===== config.mk =====
export PLATFORM = asap7
export DESIGN_NAME = multi_channel_pulse_gen
export DESIGN_NICKNAME = d
export VERILOG_FILES = /design/src/rtl/pulse_gen_pkg.sv /design/src/rtl/pulse_gen_ch.sv /design/src/rtl/multi_channel_pulse_gen.sv
export SDC_FILE = /design/constraint.sdc
export NUM_CORES = 1
export LEC_CHECK = 0
export BUFFER_PORTS_ARGS = -buffer_cell BUFx2_ASAP7_75t_R
export CAP_MARGIN = 20
export CORE_UTILIZATION = 45
export CORNER = BC
export CTS_CLUSTER_SIZE = 8
export DETAILED_ROUTE_END_ITERATION = 8
export GPL_TIMING_DRIVEN = 0
export HOLD_SLACK_MARGIN = 2.0
export PLACE_DENSITY = 0.68
export SETUP_SLACK_MARGIN = 10.0
export SYNTH_ARGS = -nofsm -noshare
export SYNTH_HDL_FRONTEND = slang
export SYNTH_SLANG_ARGS = --single-unit
export TNS_END_PERCENT = 5

===== constraint.sdc =====
# times in ps, capacitances in fF
create_clock -name clk -period 505 [get_ports clk]
set_input_delay 50.5 -clock clk [delete_from_list [all_inputs] [get_ports clk]]
set_output_delay 50.5 -clock clk [all_outputs]
set_load 5 [all_outputs]

===== src/rtl/pulse_gen_pkg.sv =====
// rtl/pulse_gen_pkg.sv - shared constants and bus slicing helper for multi_channel_pulse_gen
package pulse_gen_pkg;

  localparam int DEFAULT_CNT_W = 16;
  localparam int MAX_NUM_CH    = 16;

  // Low bit index of channel ch inside a packed NUM_CH*w bus.
  function automatic int slice_lo(input int ch, input int w);
    return ch * w;
  endfunction

endpackage


===== src/rtl/pulse_gen_ch.sv =====
// rtl/pulse_gen_ch.sv - one pulse channel: counter, active/pending settings, registered outputs
module pulse_gen_ch
  import pulse_gen_pkg::*;
#(
  parameter int CNT_W = DEFAULT_CNT_W
) (
  input  logic             clk,
  input  logic             rst,
  input  logic             en,
  input  logic             sync_start,
  input  logic [CNT_W-1:0] period,
  input  logic [CNT_W-1:0] high,
  input  logic             load,
  output logic             r,
  output logic             wrap,
  output logic             busy
);

  logic [CNT_W-1:0] cnt;
  logic [CNT_W-1:0] act_p, act_h;
  logic [CNT_W-1:0] pend_p, pend_h;
  logic             pend_v;
  logic             en_q;

  logic             restart;
  logic             apply;
  logic [CNT_W-1:0] cnt_nxt;
  logic [CNT_W-1:0] act_p_nxt, act_h_nxt;

  // A restart is a rising enable, a counter reaching its period, or a forced phase-align.
  always_comb begin
    restart   = en && (!en_q || (cnt == act_p) || sync_start);
    apply     = restart && pend_v;
    act_p_nxt = apply ? pend_p : act_p;
    act_h_nxt = apply ? pend_h : act_h;
    cnt_nxt   = '0;
    if (en && !restart) cnt_nxt = cnt + 1'b1;
  end

  always_ff @(posedge clk) begin
    if (rst) begin
      cnt    <= '0;
      act_p  <= '0;
      act_h  <= '0;
      pend_p <= '0;
      pend_h <= '0;
      pend_v <= 1'b0;
      en_q   <= 1'b0;
      r      <= 1'b0;
      wrap   <= 1'b0;
    end else begin
      en_q  <= en;
      cnt   <= cnt_nxt;
      act_p <= act_p_nxt;
      act_h <= act_h_nxt;
      wrap  <= restart;
      r     <= en && (cnt_nxt < act_h_nxt);
      // A load on a boundary edge lands after the old pending value was consumed.
      if (load) begin
        pend_p <= period;
        pend_h <= high;
        pend_v <= 1'b1;
      end else if (apply) begin
        pend_v <= 1'b0;
      end
    end
  end

  assign busy = pend_v;

endmodule


===== src/rtl/multi_channel_pulse_gen.sv =====
// rtl/multi_channel_pulse_gen.sv - NUM_CH independent pulse generators; PULSE_GEN_SYNC_START_EN adds sync_start
module multi_channel_pulse_gen
  import pulse_gen_pkg::*;
#(
  parameter int NUM_CH = 4,
  parameter int CNT_W  = DEFAULT_CNT_W
) (
  input  logic                    clk,
  input  logic                    rst,
  input  logic [NUM_CH-1:0]       en,
  input  logic [NUM_CH*CNT_W-1:0] period,
  input  logic [NUM_CH*CNT_W-1:0] high,
  input  logic [NUM_CH-1:0]       load,
`ifdef PULSE_GEN_SYNC_START_EN
  input  logic                    sync_start,
`endif
  output logic [NUM_CH-1:0]       r,
  output logic [NUM_CH-1:0]       wrap,
  output logic [NUM_CH-1:0]       busy
);

  logic sync_all;

`ifdef PULSE_GEN_SYNC_START_EN
  assign sync_all = sync_start;
`else
  assign sync_all = 1'b0;
`endif

  for (genvar i = 0; i < NUM_CH; i++) begin : g_ch
    localparam int LO = slice_lo(i, CNT_W);

    pulse_gen_ch #(
      .CNT_W (CNT_W)
    ) u_ch (
      .clk        (clk),
      .rst        (rst),
      .en         (en[i]),
      .sync_start (sync_all),
      .period     (period[LO +: CNT_W]),
      .high       (high[LO +: CNT_W]),
      .load       (load[i]),
      .r          (r[i]),
      .wrap       (wrap[i]),
      .busy       (busy[i])
    );
  end

endmodule

# ---- After elaboration in Yosys (flattened, before gate mapping)
# Cells that the tools add are included.
dict set report totals {
  reg_bits 336
  in_bits 138
  out_inout_bits 12
  elab_cells 96
}
dict set report classes {
  mux 16
  reduce_logical 32
  order_cmp 4
  addsub 4
  eq_ne 4
}
# operator n
set ops {}
lappend ops {{2-to-1 mux 16 bit} 8}
lappend ops {{adder 16 x 1 -> 16 bit, second input constant} 4}
lappend ops {{equality test 16 bit} 4}
lappend ops {{less-than comparator 16 bit} 4}
lappend ops {{logical AND 1 bit} 16}
lappend ops {{logical NOT 1 bit} 8}
lappend ops {{2-to-1 mux 1 bit} 8}
lappend ops {{nonzero test 2 bit} 4}
lappend ops {{logical OR 1 bit} 4}

# ---- Logic depth before layout (Yosys ltp)
# Gate-level depths: netlist of run 1.
dict set report depth {
  ltp_word 8
  mapped_depth 14
}

# ---- By module
# A second synthesis of run 1 with hierarchy kept.
dict set report unflattened {
  hier_cells 1977
  hier_area_um2 256.827
}
# module n_inst seq_area_each_um2 area_per_inst_um2 cells_each
set modules_own_cells {}
lappend modules_own_cells {pulse_gen_ch 4 24.494 64.196 494}
lappend modules_own_cells {multi_channel_pulse_gen 1 0.000 0.044 1}

# ---- Least setup slack after synthesis of run 1
# OpenSTA, ideal clock, no wires.
dict set report synth_path {
  kind {reg2reg}
  start {register g_ch[3].u_ch.cnt[0]}
  end {register g_ch[3].u_ch.r}
  setup_time_ps 10.1
  setup_slack_ps 134.4
  synth_period_minus_slack_ps 370.6
  path_buffers 3
  required_time_ps 494.9
  arrival_ps 360.5
  stages_incl_launch_ff 15
  cell_sequence {DFFHQNx1 -> BUFx6f -> OR4x1 -> BUFx3 -> OR5x1 -> BUFx3 -> OR3x2 -> OR2x2 -> OR3x1 -> OR3x1 -> XOR2x2 -> NAND2x2 -> XNOR2x1 -> OR5x1 -> OA211x2}
}
dict set report synth_between {
  elab_chain_cells 8
  elab_cells_between_ends 11
}
# item line_no
set synth_rtl {}
lappend synth_rtl {{start, declared} pulse_gen_ch.sv:19} ;# logic [CNT_W-1:0] cnt;
lappend synth_rtl {{start signal, assigned} pulse_gen_ch.sv:53} ;# cnt <= cnt_nxt;
lappend synth_rtl {{parallel branches: the longest is 6 deep, another holds adder 16 x 1 -> 16 bit} --}
lappend synth_rtl {{less-than comparator 16 bit (*)} pulse_gen_ch.sv:57} ;# r <= en && (cnt_nxt < act_h_nxt);
lappend synth_rtl {{logical AND 1 bit (*)} pulse_gen_ch.sv:57}
lappend synth_rtl {{end signal, assigned} pulse_gen_ch.sv:57}
lappend synth_rtl {{end, declared} pulse_gen_ch.sv:14} ;# output logic r,
# Mark *: on every way between the ends.
# A chain may end at the register's enable or synchronous reset.

# ---- Worst setup path in the final report of run 1
dict set report layout_path {
  start {register g_ch[3].u_ch.cnt[1]}
  end {register g_ch[3].u_ch.r}
}
# The elaborated chain is that of the path after synthesis.

==> results of run 1 <==
==> power by group through the flow <==
stage / clock (uW) / sequential, uW / combinational (uW)
global route: 1320 / 1120 / 460
CTS: 1280 / 1120 / 441
finish: 1280 / 1120 / 443
detailed placement: 0 / 1140 / 417
global placement: 0 / 1140 / 414
floorplan: 0 / 1140 / 345
==> worst min-delay path, cell delays in order <==
cell,delay [ps]
BUFx2_ASAP7_75t_R,10
BUFx2_ASAP7_75t_R,13
OA21x2_ASAP7_75t_R,16
==> synth_stat cells, types with 25 or more instances <==
| library cell | instances |
|---|---|
| DFFHQNx1_ASAP7_75t_R | 336 |
| NAND2x1_ASAP7_75t_R | 245 |
| OA211x2_ASAP7_75t_R | 220 |
| INVx1_ASAP7_75t_R | 161 |
| BUFx2_ASAP7_75t_R | 145 |
| AND3x1_ASAP7_75t_R | 142 |
| AO21x1_ASAP7_75t_R | 77 |
| AND2x2_ASAP7_75t_R | 76 |
| XOR2x2_ASAP7_75t_R | 70 |
| NOR2x1_ASAP7_75t_R | 64 |
| OR3x1_ASAP7_75t_R | 64 |
| OA21x2_ASAP7_75t_R | 47 |
| XNOR2x2_ASAP7_75t_R | 44 |
| AND4x1_ASAP7_75t_R | 42 |
| OR4x1_ASAP7_75t_R | 31 |
| OAI21x1_ASAP7_75t_R | 25 |
==> through the flow <==
| stage | setup slack [ps] | util, % | std cells |
|---|---|---|---|
| after floorplan | 134.4 | - | 1977 |
| after global placement | 113.5 | 48.37 | 2299 |
| after detailed placement | 112.8 | 48.37 | 2299 |
| after CTS | 111.9 | 52.76 | 2483 |
| after global routing | 99.50 | 52.76 | 2483 |
| final | 107.8 | 52.76 | 2483 |
==> per-layer routing <==
layer / share of wire [%] / global-route usage, %
M2: 39 / 25.20
M3: 50 / 22.38
M4: 8.5 / 2.064
M5: 2.5 / 2.173
M6: 0.033 / 0
M7: 0 / 0
==> kinds of logic after synthesis <==
group,count (synthesis)
fa+ha+maj,14
xor+xnor,119
simple gates,726
buf+inv,313
flops,336
compound gates,469
==> final cells by class <==
cell class / instances / area (um2)
sequential: 336 / 97.98
clock inverter: 2 / 0.5249
multi-input combinational: 1328 / 142.9
timing repair buffer: 280 / 20.41
fill: 2792 / 268.5
tap: 176 / 5.132
buffer: 152 / 11.24
clock buffer: 48 / 14.67
inverter: 161 / 7.042
==> state kept, by name, summed over array words and instances (netlist names) <==
register,flops
g_ch.u_ch.act_h,64
g_ch.u_ch.act_p,64
g_ch.u_ch.cnt,64
g_ch.u_ch.pend_h,64
g_ch.u_ch.pend_p,64
g_ch.u_ch.busy,4
g_ch.u_ch.en_q,4
g_ch.u_ch.r,4
g_ch.u_ch.wrap,4
==> final timing paths <==
path	startpoint	endpoint	cells after the start
worst max-delay path	g_ch[3].u_ch.cnt[1]	g_ch[3].u_ch.r	13
worst min-delay path	load[2]	g_ch[2].u_ch.busy	3
worst max register to register	g_ch[3].u_ch.cnt[1]	g_ch[3].u_ch.r	13
worst min register to register	g_ch[3].u_ch.act_h[0]	g_ch[3].u_ch.act_h[0]	1
==> repair_timing <==
item / in CTS / in global routing
resized for setup: 0 / 0
setup endpoints to repair: 0 / 0
hold endpoints to repair: 133 / 0
hold buffers: 134 / 0
setup buffers: 0 / 0
==> results.ini, run 1 <==
[floorplan]
start_util_pct=45.60
die_x_um=26.00
core_area_um2=568.4
design.portCount=150
std_cell_rows=88
full_die_area_um2=675.9
die_height_um=26.00

[setup_path]
worst_setup_path_start_kind=flop
path_class=flop to flop
crit_chain=OR4x1 > BUFx3 > OR5x1 > BUFx3 > OR3x2 > OR2x2 > OR3x1 > OR3x1 > XOR2x2 > NAND2x2 > XNOR2x1 > OR5x1 > OA211x2
crit_path_max_incr_delay_ps=52
cp.required_ps=571
critical_path.top_delay_family=simple AND/OR/NAND/NOR gates
cp.arrival_ps=463
end_kind=flop
critical_path_peak_fanout=10
critPathBufInv=2
r2r_setup_slack_ps=108
critical_path.slowest_cell=DFFHQNx1_ASAP7_75t_R

[cts]
cts.sinks=336
clkLatencyLatePin_ps=76
tritoncts.num_buffers=47
maximum_clock_insertion_buffer_count=3
cts.reportedPaths.clkPinSlew_ps=8
ctsRootBufferMaster=BUFx8_ASAP7_75t_R
h-tree-depth=2
tritoncts=done

[logic_synthesis]
yosys.cell_types.count=40
synth_flop_cell=DFFHQNx1_ASAP7_75t_R
ys_async_sr_fraction_pct=0
synth_compound_area_share_pct=21.48
largest_cells_by_area_after_synthesis=DFFHQNx1_ASAP7_75t_R 38%, OA211x2_ASAP7_75t_R 9.9%, NAND2x1_ASAP7_75t_R 8.3%, AND3x1_ASAP7_75t_R 4.8%, XOR2x2_ASAP7_75t_R 4.3%
syn-num-nets=2115
netlist_area_um2=259.2
synthAdderAreaFrac_pct=0.7089
dominant_combinational_cell_family_by_area_after_synthesis=simple AND/OR/NAND/NOR gates
flip_flop_and_latch_count_after_synthesis=336
synth.yosys.warnings=1
synth-simple-area-share_pct=25.56
post_synth_xor_area_fraction_pct=7.392
synth_top_area_share_pct=37.81
syn_area_per_cell_um2=0.1311
synth_top_cell_by_area=DFFHQNx1_ASAP7_75t_R
sequential_fraction_of_the_synthesis_area_pct=37.81
synthCells=1977

[global_route]
first_global_vias=17880
grt-ovfl-total=0
grt_first_pass_wirelength_um=9329
groute.usage.overall_pct=10.71
grt_start_max_net_pins=13

[detailed_routing]
post-route-drc-count=0
route.vias.total=19450
drt_first_iter_violations=407
detailroute.wirelength.m4_um=523
drt_wl_total_um=6134
wire_per_inst_um=2.470
detail-route-antenna-nets=0
wirelength_m2_um=2413
wl_m3_um=3039
avgViaCountPerCell=7.833
drtPass1Iterations=4

[run]
max-cap-violations=0

[cells_and_area]
flow.area_growth_from_synthesis_pct=15.72
layout.cell_area.non_filler_um2=299.9
fin_nets=2444
mostFrequentLayoutCells=425 x BUFx2_ASAP7_75t_R, 336 x DFFHQNx1_ASAP7_75t_R, 245 x NAND2x1_ASAP7_75t_R
n_antenna_cell=0
mostFrequentLayoutCell=BUFx2_ASAP7_75t_R
drive_above_1_share_pct=43.35

[place]
port-buffer-count=146
dpl.hpwl_um=4569
finalWeightedCongestion=0.5796
placement.cell_area_um2=274.9

[run_status]
status=finished, final reports clean

[sta]
rsz0062_at_grt=false
worst_slew_pin_slew_ps=75.41
timing.hold.ws_ps=6.701
finalCritPeriodShare_pct=78.65
number_of_setup_violations_in_the_final_report=0
skew_final_ps=9.855
fin_setup_tns_ps=0
report.final.hold_viol_count=0
timing.max_slew.rel_slack_pct=76.43
final_max_slew_viol_count=0
fin_crit_period_ps=397.2
max_freq_mhz=2518

[power_and_ir_drop]
comb_power_share_pct=15.6
leakagePower_uw=0.1964
power_switching_uw=706.5
p_sw_share_pct=24.88
power_report.internal_total_uw=2133
power_density_mw_per_mm2=9470
total_power_uw=2840
power.clock.fraction_pct=44.9
peakVddDrop_mv=4.067
power_frac_seq_pct=39.5

[hold_path]
hp-class=primary input to flop

No activity file was read; power rests on OpenSTA's default activity.
==> run 2: changes to the inputs <==
--- a/config.mk
+++ b/config.mk
@@ -5,6 +5,7 @@
 export SDC_FILE = /design/constraint.sdc
 export NUM_CORES = 1
 export LEC_CHECK = 0
+export ABC_AREA = 1
 export BUFFER_PORTS_ARGS = -buffer_cell BUFx2_ASAP7_75t_R
 export CAP_MARGIN = 20
 export CORE_UTILIZATION = 45
@@ -13,7 +14,7 @@
 export DETAILED_ROUTE_END_ITERATION = 8
 export GPL_TIMING_DRIVEN = 0
 export HOLD_SLACK_MARGIN = 2.0
-export PLACE_DENSITY = 0.68
+export PLACE_DENSITY = 0.67
 export SETUP_SLACK_MARGIN = 10.0
 export SYNTH_ARGS = -nofsm -noshare
 export SYNTH_HDL_FRONTEND = slang
==> constraint.sdc (replaced) <==
# times in ps, capacitances in fF
create_clock -name clk -period 393 [get_ports clk]
set_input_delay 39.3 -clock clk [delete_from_list [all_inputs] [get_ports clk]]
set_output_delay 39.3 -clock clk [all_outputs]
set_load 5 [all_outputs]
==> run 2 against run 1 <==
Compared with the run above:
- count of clock-buffer cells in the layout up 1
- fmax up 23%
- register-to-register slack worse by 38 ps
- die area up 6.2%
==> results.ini, run 2 <==
[run_status]
status=finished, final reports clean

[setup_path]
critical_path_peak_fanout=10  ; unchanged
regToRegEndpoint=g_ch[3].u_ch.r
path_common_cell=NOR2x1_ASAP7_75t_R
path_class=flop to flop
critPathBufInv=2  ; unchanged
r2r_setup_slack_ps=70  ; -38 ps
cp.arrival_ps=384  ; -79 ps
cp.required_ps=454  ; -117 ps
worst_setup_path_start_kind=flop
crit_chain=XOR2x2 > NOR2x1 > NAND2x1 > NOR2x1 > AOI21x1 > NOR2x2 > NAND2x2 > INVx3 > BUFx6f > NOR2x1 > NOR2x1 > NAND2x1 > OAI21x1 > AOI21x1 > NAND2x1 > NOR2x1
worst-path-stages=16  ; +3
critical_path.slowest_cell=DFFHQNx1_ASAP7_75t_R
ff2ff_path_depth=16  ; +3
critical_path.top_delay_family=simple AND/OR/NAND/NOR gates
timing.critical_path.to=g_ch[3].u_ch.r
crit_path_max_incr_delay_ps=49  ; -4 ps
startpoint=g_ch[3].u_ch.cnt[13]
end_kind=flop
timing.rr.start=g_ch[3].u_ch.cnt[13]

[cells_and_area]
mostFrequentLayoutCells=536 x BUFx2_ASAP7_75t_R, 352 x NAND2x1_ASAP7_75t_R, 336 x DFFHQNx1_ASAP7_75t_R
mostFrequentLayoutCell=BUFx2_ASAP7_75t_R
drive_above_1_share_pct=37.64  ; -5.7 points
fin_nets=2800  ; +15%
flow.area_growth_from_synthesis_pct=18.57
n_antenna_cell=0  ; unchanged
layout.cell_area.non_filler_um2=327.9  ; +9.3%
nFillCells=3139  ; +12%

[power_and_ir_drop]
leakagePower_uw=0.2090  ; +6.4%
power_density_mw_per_mm2=11270  ; +19%
peakVddDrop_mv=4.144  ; +1.9%

[global_route]
grt_first_pass_wirelength_um=9106  ; -2.4%
first_global_vias=18520  ; +3.6%
groute.usage.overall_pct=9.865  ; -0.84 points
grt-ovfl-total=0  ; unchanged
grt_start_max_net_pins=12  ; -1

[detailed_routing]
detailroute.wirelength.m4_um=361  ; -31%
avgViaCountPerCell=6.770  ; -14%
drt_wl_total_um=5825  ; -5.0%
drt_first_iter_violations=193  ; -53%
wl_m3_um=2876  ; -5.4%
post-route-drc-count=0  ; unchanged
wire_per_inst_um=2.048  ; -17%
route.vias.total=19250  ; -1.0%
wirelength_m2_um=2402  ; -0.46%
drtPass1Iterations=5  ; +1
detail-route-antenna-nets=0  ; unchanged

[sta]
max_freq_mhz=3096  ; +23%
worst_slew_pin_slew_ps=71.22  ; -4.189 ps
fin_setup_tns_ps=0  ; unchanged
skew_final_ps=8.021  ; -1.834 ps
rsz0062_at_grt=false
report.final.hold_viol_count=0  ; unchanged
finalCritPeriodShare_pct=82.19  ; +3.5 points
number_of_setup_violations_in_the_final_report=0  ; unchanged
final_max_slew_viol_count=0  ; unchanged
timing.max_slew.rel_slack_pct=77.74  ; +1.3 points
fin_crit_period_ps=323.0  ; -74.16 ps

[floorplan]
full_die_area_um2=717.7  ; +6.2%
die_x_um=26.79  ; +3.0%
std_cell_rows=91  ; +3.4%
core_area_um2=607.7  ; +6.9%
design.portCount=150  ; unchanged
start_util_pct=45.51  ; -0.090 points
die_height_um=26.79  ; +3.0%

[cts]
post-cts-setup-buffers=0  ; unchanged
cts.reportedPaths.clkPinSlew_ps=8  ; about the same
cts.sinks=336  ; unchanged
holdBufCountCts=277  ; +110%
maximum_clock_insertion_buffer_count=3  ; unchanged
ctsRootBufferMaster=BUFx8_ASAP7_75t_R
tritoncts=done
cts_repair_resize_count=0  ; unchanged
clkLatencyLatePin_ps=75  ; -2 ps
h-tree-depth=2  ; unchanged
tritoncts.num_buffers=47  ; unchanged

[logic_synthesis]
ys_async_sr_fraction_pct=0  ; unchanged
sequential_fraction_of_the_synthesis_area_pct=35.43  ; -2.4 points
flip_flop_and_latch_count_after_synthesis=336  ; unchanged
syn-num-nets=2325  ; +9.9%
synth_top_area_share_pct=35.43  ; -2.4 points
synth_top_cell_by_area=DFFHQNx1_ASAP7_75t_R
yosys.cell_types.count=27  ; -33%
synthCells=2187  ; +11%
synth_flop_cell=DFFHQNx1_ASAP7_75t_R
synth.yosys.warnings=1  ; unchanged
syn_area_per_cell_um2=0.1264  ; -3.5%
netlist_area_um2=276.5  ; +6.7%
largest_cells_by_area_after_synthesis=DFFHQNx1_ASAP7_75t_R 35%, NAND2x1_ASAP7_75t_R 11%, NOR2x1_ASAP7_75t_R 9.0%, AOI21x1_ASAP7_75t_R 7.7%, XOR2x2_ASAP7_75t_R 5.0%
post_synth_most_frequent_cells=352 x NAND2x1_ASAP7_75t_R, 336 x DFFHQNx1_ASAP7_75t_R, 283 x NOR2x1_ASAP7_75t_R
post-synth-top-count-cell=NAND2x1_ASAP7_75t_R

[hold_path]
timing.hold.worst_path_depth=4  ; +1
hp-class=primary input to flop

[run]
max-cap-violations=0  ; unchanged

[place]
placement.cell_area_um2=292.4  ; +6.4%
port-buffer-count=145  ; -0.68%
finalWeightedCongestion=0.5678  ; -2.0%
dpl.hpwl_um=4358  ; -4.6%

==> run 2: cell count changes after synthesis, sizes merged, moves of 62 or more <==
cell | before | now
NOR2 | 64 | 290
AOI21 | 22 | 183
NAND2 | 246 | 358
OA211 | 220 | 76
OR3 | 66 | 4
AND3 | 142 | 76
==> run 2: per-layer routing <==
layer	track usage, %	up-vias	share of wire (%)
M7	0	-	0
M6	0	0	0
M1	-	7936	-
M2	23.10	10470	41
M5	2.263	0	3.2
M4	1.781	167	6.2
M3	20.69	678	49
==> run 2: cells by family (layout without fill, tap and decap cells) <==
family	Yosys count	count (layout)	share of synthesized area (%)
and+or+nand+nor	847	847	28.48
AOI/OAI and AO/OA	532	532	20.87
DFF	336	336	35.43
buffers and inverters	324	799	6.633
xor gates and xnor gates	147	147	8.542
adders and majority gates	1	1	0.04745
==> run 2: per-stage QoR <==
stage	total power [uW]	std cells	hold slack (ps)	setup WS (ps)	utilization, %
6_report	3695	2844	5.916	69.99	53.96
3_5_place_dp	2020	2514	37.29	64.56	48.12
5_1_grt	3792	2844	2.247	51.61	53.96
2_1_floorplan	1926	2187	36.55	92.56	-
4_1_cts	3709	2840	2.023	66.79	53.91
3_3_place_gp	2016	2514	37.24	66.80	48.12
==> run 2: worst min-delay path: cells and delay by family <==
family          cells  cell delay (ps)
compound gates      1               15
buf+inv             3               34
==> run 2: layout make-up <==
| class | count | area [um2] | area share [%] |
|---|---|---|---|
| buffer | 125 | 9.594 | 2.926 |
| clock buffer | 49 | 14.99 | 4.571 |
| inverter | 199 | 8.748 | 2.668 |
| multi-input combinational | 1527 | 160.2 | 48.86 |
| sequential | 336 | 97.98 | 29.88 |
| tap | 182 | 5.307 | 1.619 |
| timing repair buffer | 426 | 31.06 | 9.472 |
==> run 2: worst min-delay path by stage <==
| stage | start | endpoint | slack [ps] |
|---|---|---|---|
| 2_1_floorplan | g_ch[3].u_ch.pend_p[0] | g_ch[3].u_ch.act_p[0] | 37 |
| 3_3_place_gp | g_ch[1].u_ch.pend_p[10] | g_ch[1].u_ch.act_p[10] | 37 |
| 3_5_place_dp | g_ch[3].u_ch.pend_p[14] | g_ch[3].u_ch.act_p[14] | 37 |
| 4_1_cts | high[41] | g_ch[2].u_ch.pend_h[9] | 2 |
| 5_1_grt | high[60] | g_ch[3].u_ch.pend_h[12] | 2 |
| 6_report | high[55] | g_ch[3].u_ch.pend_h[7] | 6 |
==> run 2: power breakdown <==
group	leakage [uW]	switching [uW]	internal, uW
Sequential	0.0545	57.0	1380
Clock	0.0151	566	1080
Combinational	0.139	320	295
Total	0.209	943	2750
==> run 3: changes to the inputs <==
--- a/config.mk
+++ b/config.mk
@@ -14,7 +14,7 @@
 export DETAILED_ROUTE_END_ITERATION = 8
 export GPL_TIMING_DRIVEN = 0
 export HOLD_SLACK_MARGIN = 2.0
-export PLACE_DENSITY = 0.67
+export PLACE_DENSITY = 0.7
 export SETUP_SLACK_MARGIN = 10.0
 export SYNTH_ARGS = -nofsm -noshare
 export SYNTH_HDL_FRONTEND = slang
==> constraint.sdc (replaced) <==
# times in ps, capacitances in fF
create_clock -name clk -period 270 [get_ports clk]
set_input_delay 27 -clock clk [delete_from_list [all_inputs] [get_ports clk]]
set_output_delay 27 -clock clk [all_outputs]
set_load 5 [all_outputs]
==> run 3 against run 2 <==
Compared with the run above:
- the run now ends with setup timing unresolved
- first-iteration DRC count grew 68%
- fmax grew 8.2%
- via count grew 6.3%
- register-to-register slack lost 98 ps
==> results.ini, run 3 (synthesis results as in run 2) <==
[setup_path]
startpoint=g_ch[2].u_ch.cnt[9]
critical_path_peak_fanout=8  ; -2
crit_chain=XNOR2x2 > NAND2x1 > NOR2x1 > NAND2x1 > OAI21x1 > NAND2x2 > NOR2x2 > BUFx3 > NAND2x1 > AOI21x1 > NOR2x1 > NAND2x1 > NOR2x1 > NAND2x1 > AOI21x1 > AOI21x1
timing.rr.start=g_ch[2].u_ch.cnt[9]
critical_path.slowest_cell=DFFHQNx2_ASAP7_75t_R
cp.arrival_ps=361  ; -23 ps
path_class=flop to flop
critical_path.top_delay_family=simple AND/OR/NAND/NOR gates
cp.required_ps=332  ; -122 ps
worst_setup_path_start_kind=flop
path_common_cell=NAND2x1_ASAP7_75t_R
crit_path_max_incr_delay_ps=50  ; about the same
critPathBufInv=1  ; -1
end_kind=flop

[sta]
rsz0062_at_grt=true
final_max_slew_viol_count=0  ; unchanged
worst_slew_pin_slew_ps=76.72  ; +5.499 ps
max_freq_mhz=3351  ; +8.2%
number_of_setup_violations_in_the_final_report=4  ; +4
timing.max_slew.rel_slack_pct=76.02  ; -1.7 points
fin_crit_period_ps=298.4  ; -24.60 ps
fin_ws_ps=-28.42  ; -98.40 ps
finalCritPeriodShare_pct=110.5  ; +28 points
report.final.hold_viol_count=0  ; unchanged
skew_final_ps=6.710  ; -1.311 ps

[cells_and_area]
fin_nets=3022  ; +7.9%
flow.area_growth_from_synthesis_pct=26.48
layout.cell_area.non_filler_um2=349.8  ; +6.7%
mostFrequentLayoutCells=657 x BUFx2_ASAP7_75t_R, 337 x NAND2x1_ASAP7_75t_R, 303 x DFFHQNx1_ASAP7_75t_R
drive_above_1_share_pct=44.78  ; +7.1 points
mostFrequentLayoutCell=BUFx2_ASAP7_75t_R
final-instance-count-excl-fill=3067  ; +7.8%
n_antenna_cell=0  ; unchanged

[place]
dpl.hpwl_um=4343  ; -0.35%
placement.cell_area_um2=292.5  ; about the same
dp_cells=2514  ; unchanged
port-buffer-count=145  ; unchanged
finalWeightedCongestion=0.5646  ; -0.56%

[cts]
ctsRootBufferMaster=BUFx8_ASAP7_75t_R
tritoncts.num_buffers=47  ; unchanged
h-tree-depth=2  ; unchanged
tritoncts=done
cts.reportedPaths.clkPinSlew_ps=8  ; about the same
cts.sinks=336  ; unchanged
maximum_clock_insertion_buffer_count=3  ; unchanged
clkLatencyLatePin_ps=74  ; about the same

[detailed_routing]
wirelength_m2_um=2441  ; +1.6%
route.vias.total=20470  ; +6.3%
avgViaCountPerCell=6.674  ; -1.4%
drt_wl_total_um=6172  ; +6.0%
detailroute.wirelength.m4_um=441  ; +22%
wire_per_inst_um=2.012  ; -1.7%
wl_m3_um=3127  ; +8.7%
post-route-drc-count=0  ; unchanged
detail-route-antenna-nets=0  ; unchanged
drt_first_iter_violations=324  ; +68%
drtPass1Iterations=5  ; unchanged

[floorplan]
die_height_um=26.79  ; unchanged
design.portCount=150  ; unchanged
std_cell_rows=91  ; unchanged
core_area_um2=607.7  ; unchanged
full_die_area_um2=717.7  ; unchanged
die_x_um=26.79  ; unchanged
start_util_pct=45.51  ; unchanged

[global_route]
grt_first_pass_wirelength_um=9719  ; +6.7%
grt-ovfl-total=0  ; unchanged
groute.usage.overall_pct=10.47  ; +0.61 points
first_global_vias=19950  ; +7.7%
grt_start_max_net_pins=13  ; +1

[power_and_ir_drop]
power_report.internal_total_uw=4037  ; +47%
power_switching_uw=1433  ; +52%
comb_power_share_pct=18.4  ; +1.8 points
power_frac_seq_pct=38.3  ; -0.7 points
p_sw_share_pct=26.20  ; +0.70 points
leakagePower_uw=0.2324  ; +11%
power.clock.fraction_pct=43.3  ; -1.1 points
power_density_mw_per_mm2=15640  ; +39%
peakVddDrop_mv=6.399  ; +54%

[run_status]
status=finished with violations
violations=setup timing

[hold_path]
worstHoldStart=high[51]
hp-class=primary input to flop

[run]
max-cap-violations=0  ; unchanged

-- run 3: cell count changes in the layout (fill, tap and decap cells not counted), moves of 5 or more --
cell                  before  now
BUFx4f_ASAP7_75t_R         1    6
NOR2x1_ASAP7_75t_R       283  273
BUFx3_ASAP7_75t_R         10   80
NAND2x2_ASAP7_75t_R        6   22
NOR2x2_ASAP7_75t_R         7   17
BUFx2_ASAP7_75t_R        536  657
DFFHQNx1_ASAP7_75t_R     336  303
BUFx6f_ASAP7_75t_R         4   26
DFFHQNx2_ASAP7_75t_R       0   33
NAND2x1_ASAP7_75t_R      352  337
-- run 3: worst paths after layout --
| kind | slack (ps) | cells after the start | end |
|---|---|---|---|
| setup / recovery | -28 | 16 | g_ch[2].u_ch.r |
| hold / removal | 5 | 5 | g_ch[3].u_ch.pend_h[3] |
| setup reg to reg | -28 | 16 | g_ch[2].u_ch.r |
| hold reg to reg | 32 | 1 | g_ch[3].u_ch.act_p[14] |
-- run 3: metal layers --
layer  vias up  GRT usage (%)
M1        8379              -
M2       11100          23.88
M3         835          22.60
M4         152          2.090
M5           2          2.066
M6           0              0
M7           -              0
-- run 3: power groups by stage --
stage	logic, uW	clock network (uW)	registers, uW
finish	1000	2370	2100
global route	1050	2450	2100
CTS	990	2380	2100
detailed placement	806	0	2130
global placement	799	0	2130
floorplan	678	0	2130
-- run 3: final cells by class --
type	instances	area [um2]
timing repair buffer	647	48.95
inverter	199	8.806
tap	182	5.307
clock inverter	3	0.4374
multi-input combinational	1528	162.2
clock buffer	47	14.35
buffer	125	11.23
sequential	336	98.46
fill	3154	257.9
-- run 3: worst reg2reg max path, stage by stage (launching register included) --
cell and delay, ps:
DFFHQNx2_ASAP7_75t_R 50, XNOR2x2_ASAP7_75t_R 26, NAND2x1_ASAP7_75t_R 7, NOR2x1_ASAP7_75t_R 10
NAND2x1_ASAP7_75t_R 9, OAI21x1_ASAP7_75t_R 28, NAND2x2_ASAP7_75t_R 16, NOR2x2_ASAP7_75t_R 26
BUFx3_ASAP7_75t_R 26, NAND2x1_ASAP7_75t_R 10, AOI21x1_ASAP7_75t_R 13, NOR2x1_ASAP7_75t_R 12
NAND2x1_ASAP7_75t_R 12, NOR2x1_ASAP7_75t_R 12, NAND2x1_ASAP7_75t_R 12, AOI21x1_ASAP7_75t_R 9
AOI21x1_ASAP7_75t_R 10
-- run 3: what timing repair did --
action,in CTS,in global routing
hold endpoints to repair,139,1
hold buffers,425,1
cloned,4,2
resized for setup,109,30
setup buffers,58,13
pin swaps,55,23
endpoints found under the setup margin,87,52
-- run 3: stage by stage --
| stage | TNS (ps) | utilization, % | setup WS [ps] | hold slack [ps] | power, uW |
|---|---|---|---|---|---|
| 2_1_floorplan | -92.49 | - | -29.56 | 32.12 | 2804 |
| 3_3_place_gp | -829.7 | 48.13 | -56.98 | 37.18 | 2933 |
| 3_5_place_dp | -912.1 | 48.13 | -58.31 | 37.11 | 2940 |
| 4_1_cts | -90.45 | 57.13 | -26.67 | 2.123 | 5467 |
| 5_1_grt | -147.3 | 57.56 | -42.44 | 2.081 | 5603 |
| 6_report | -100.3 | 57.56 | -28.42 | 5.077 | 5470 |
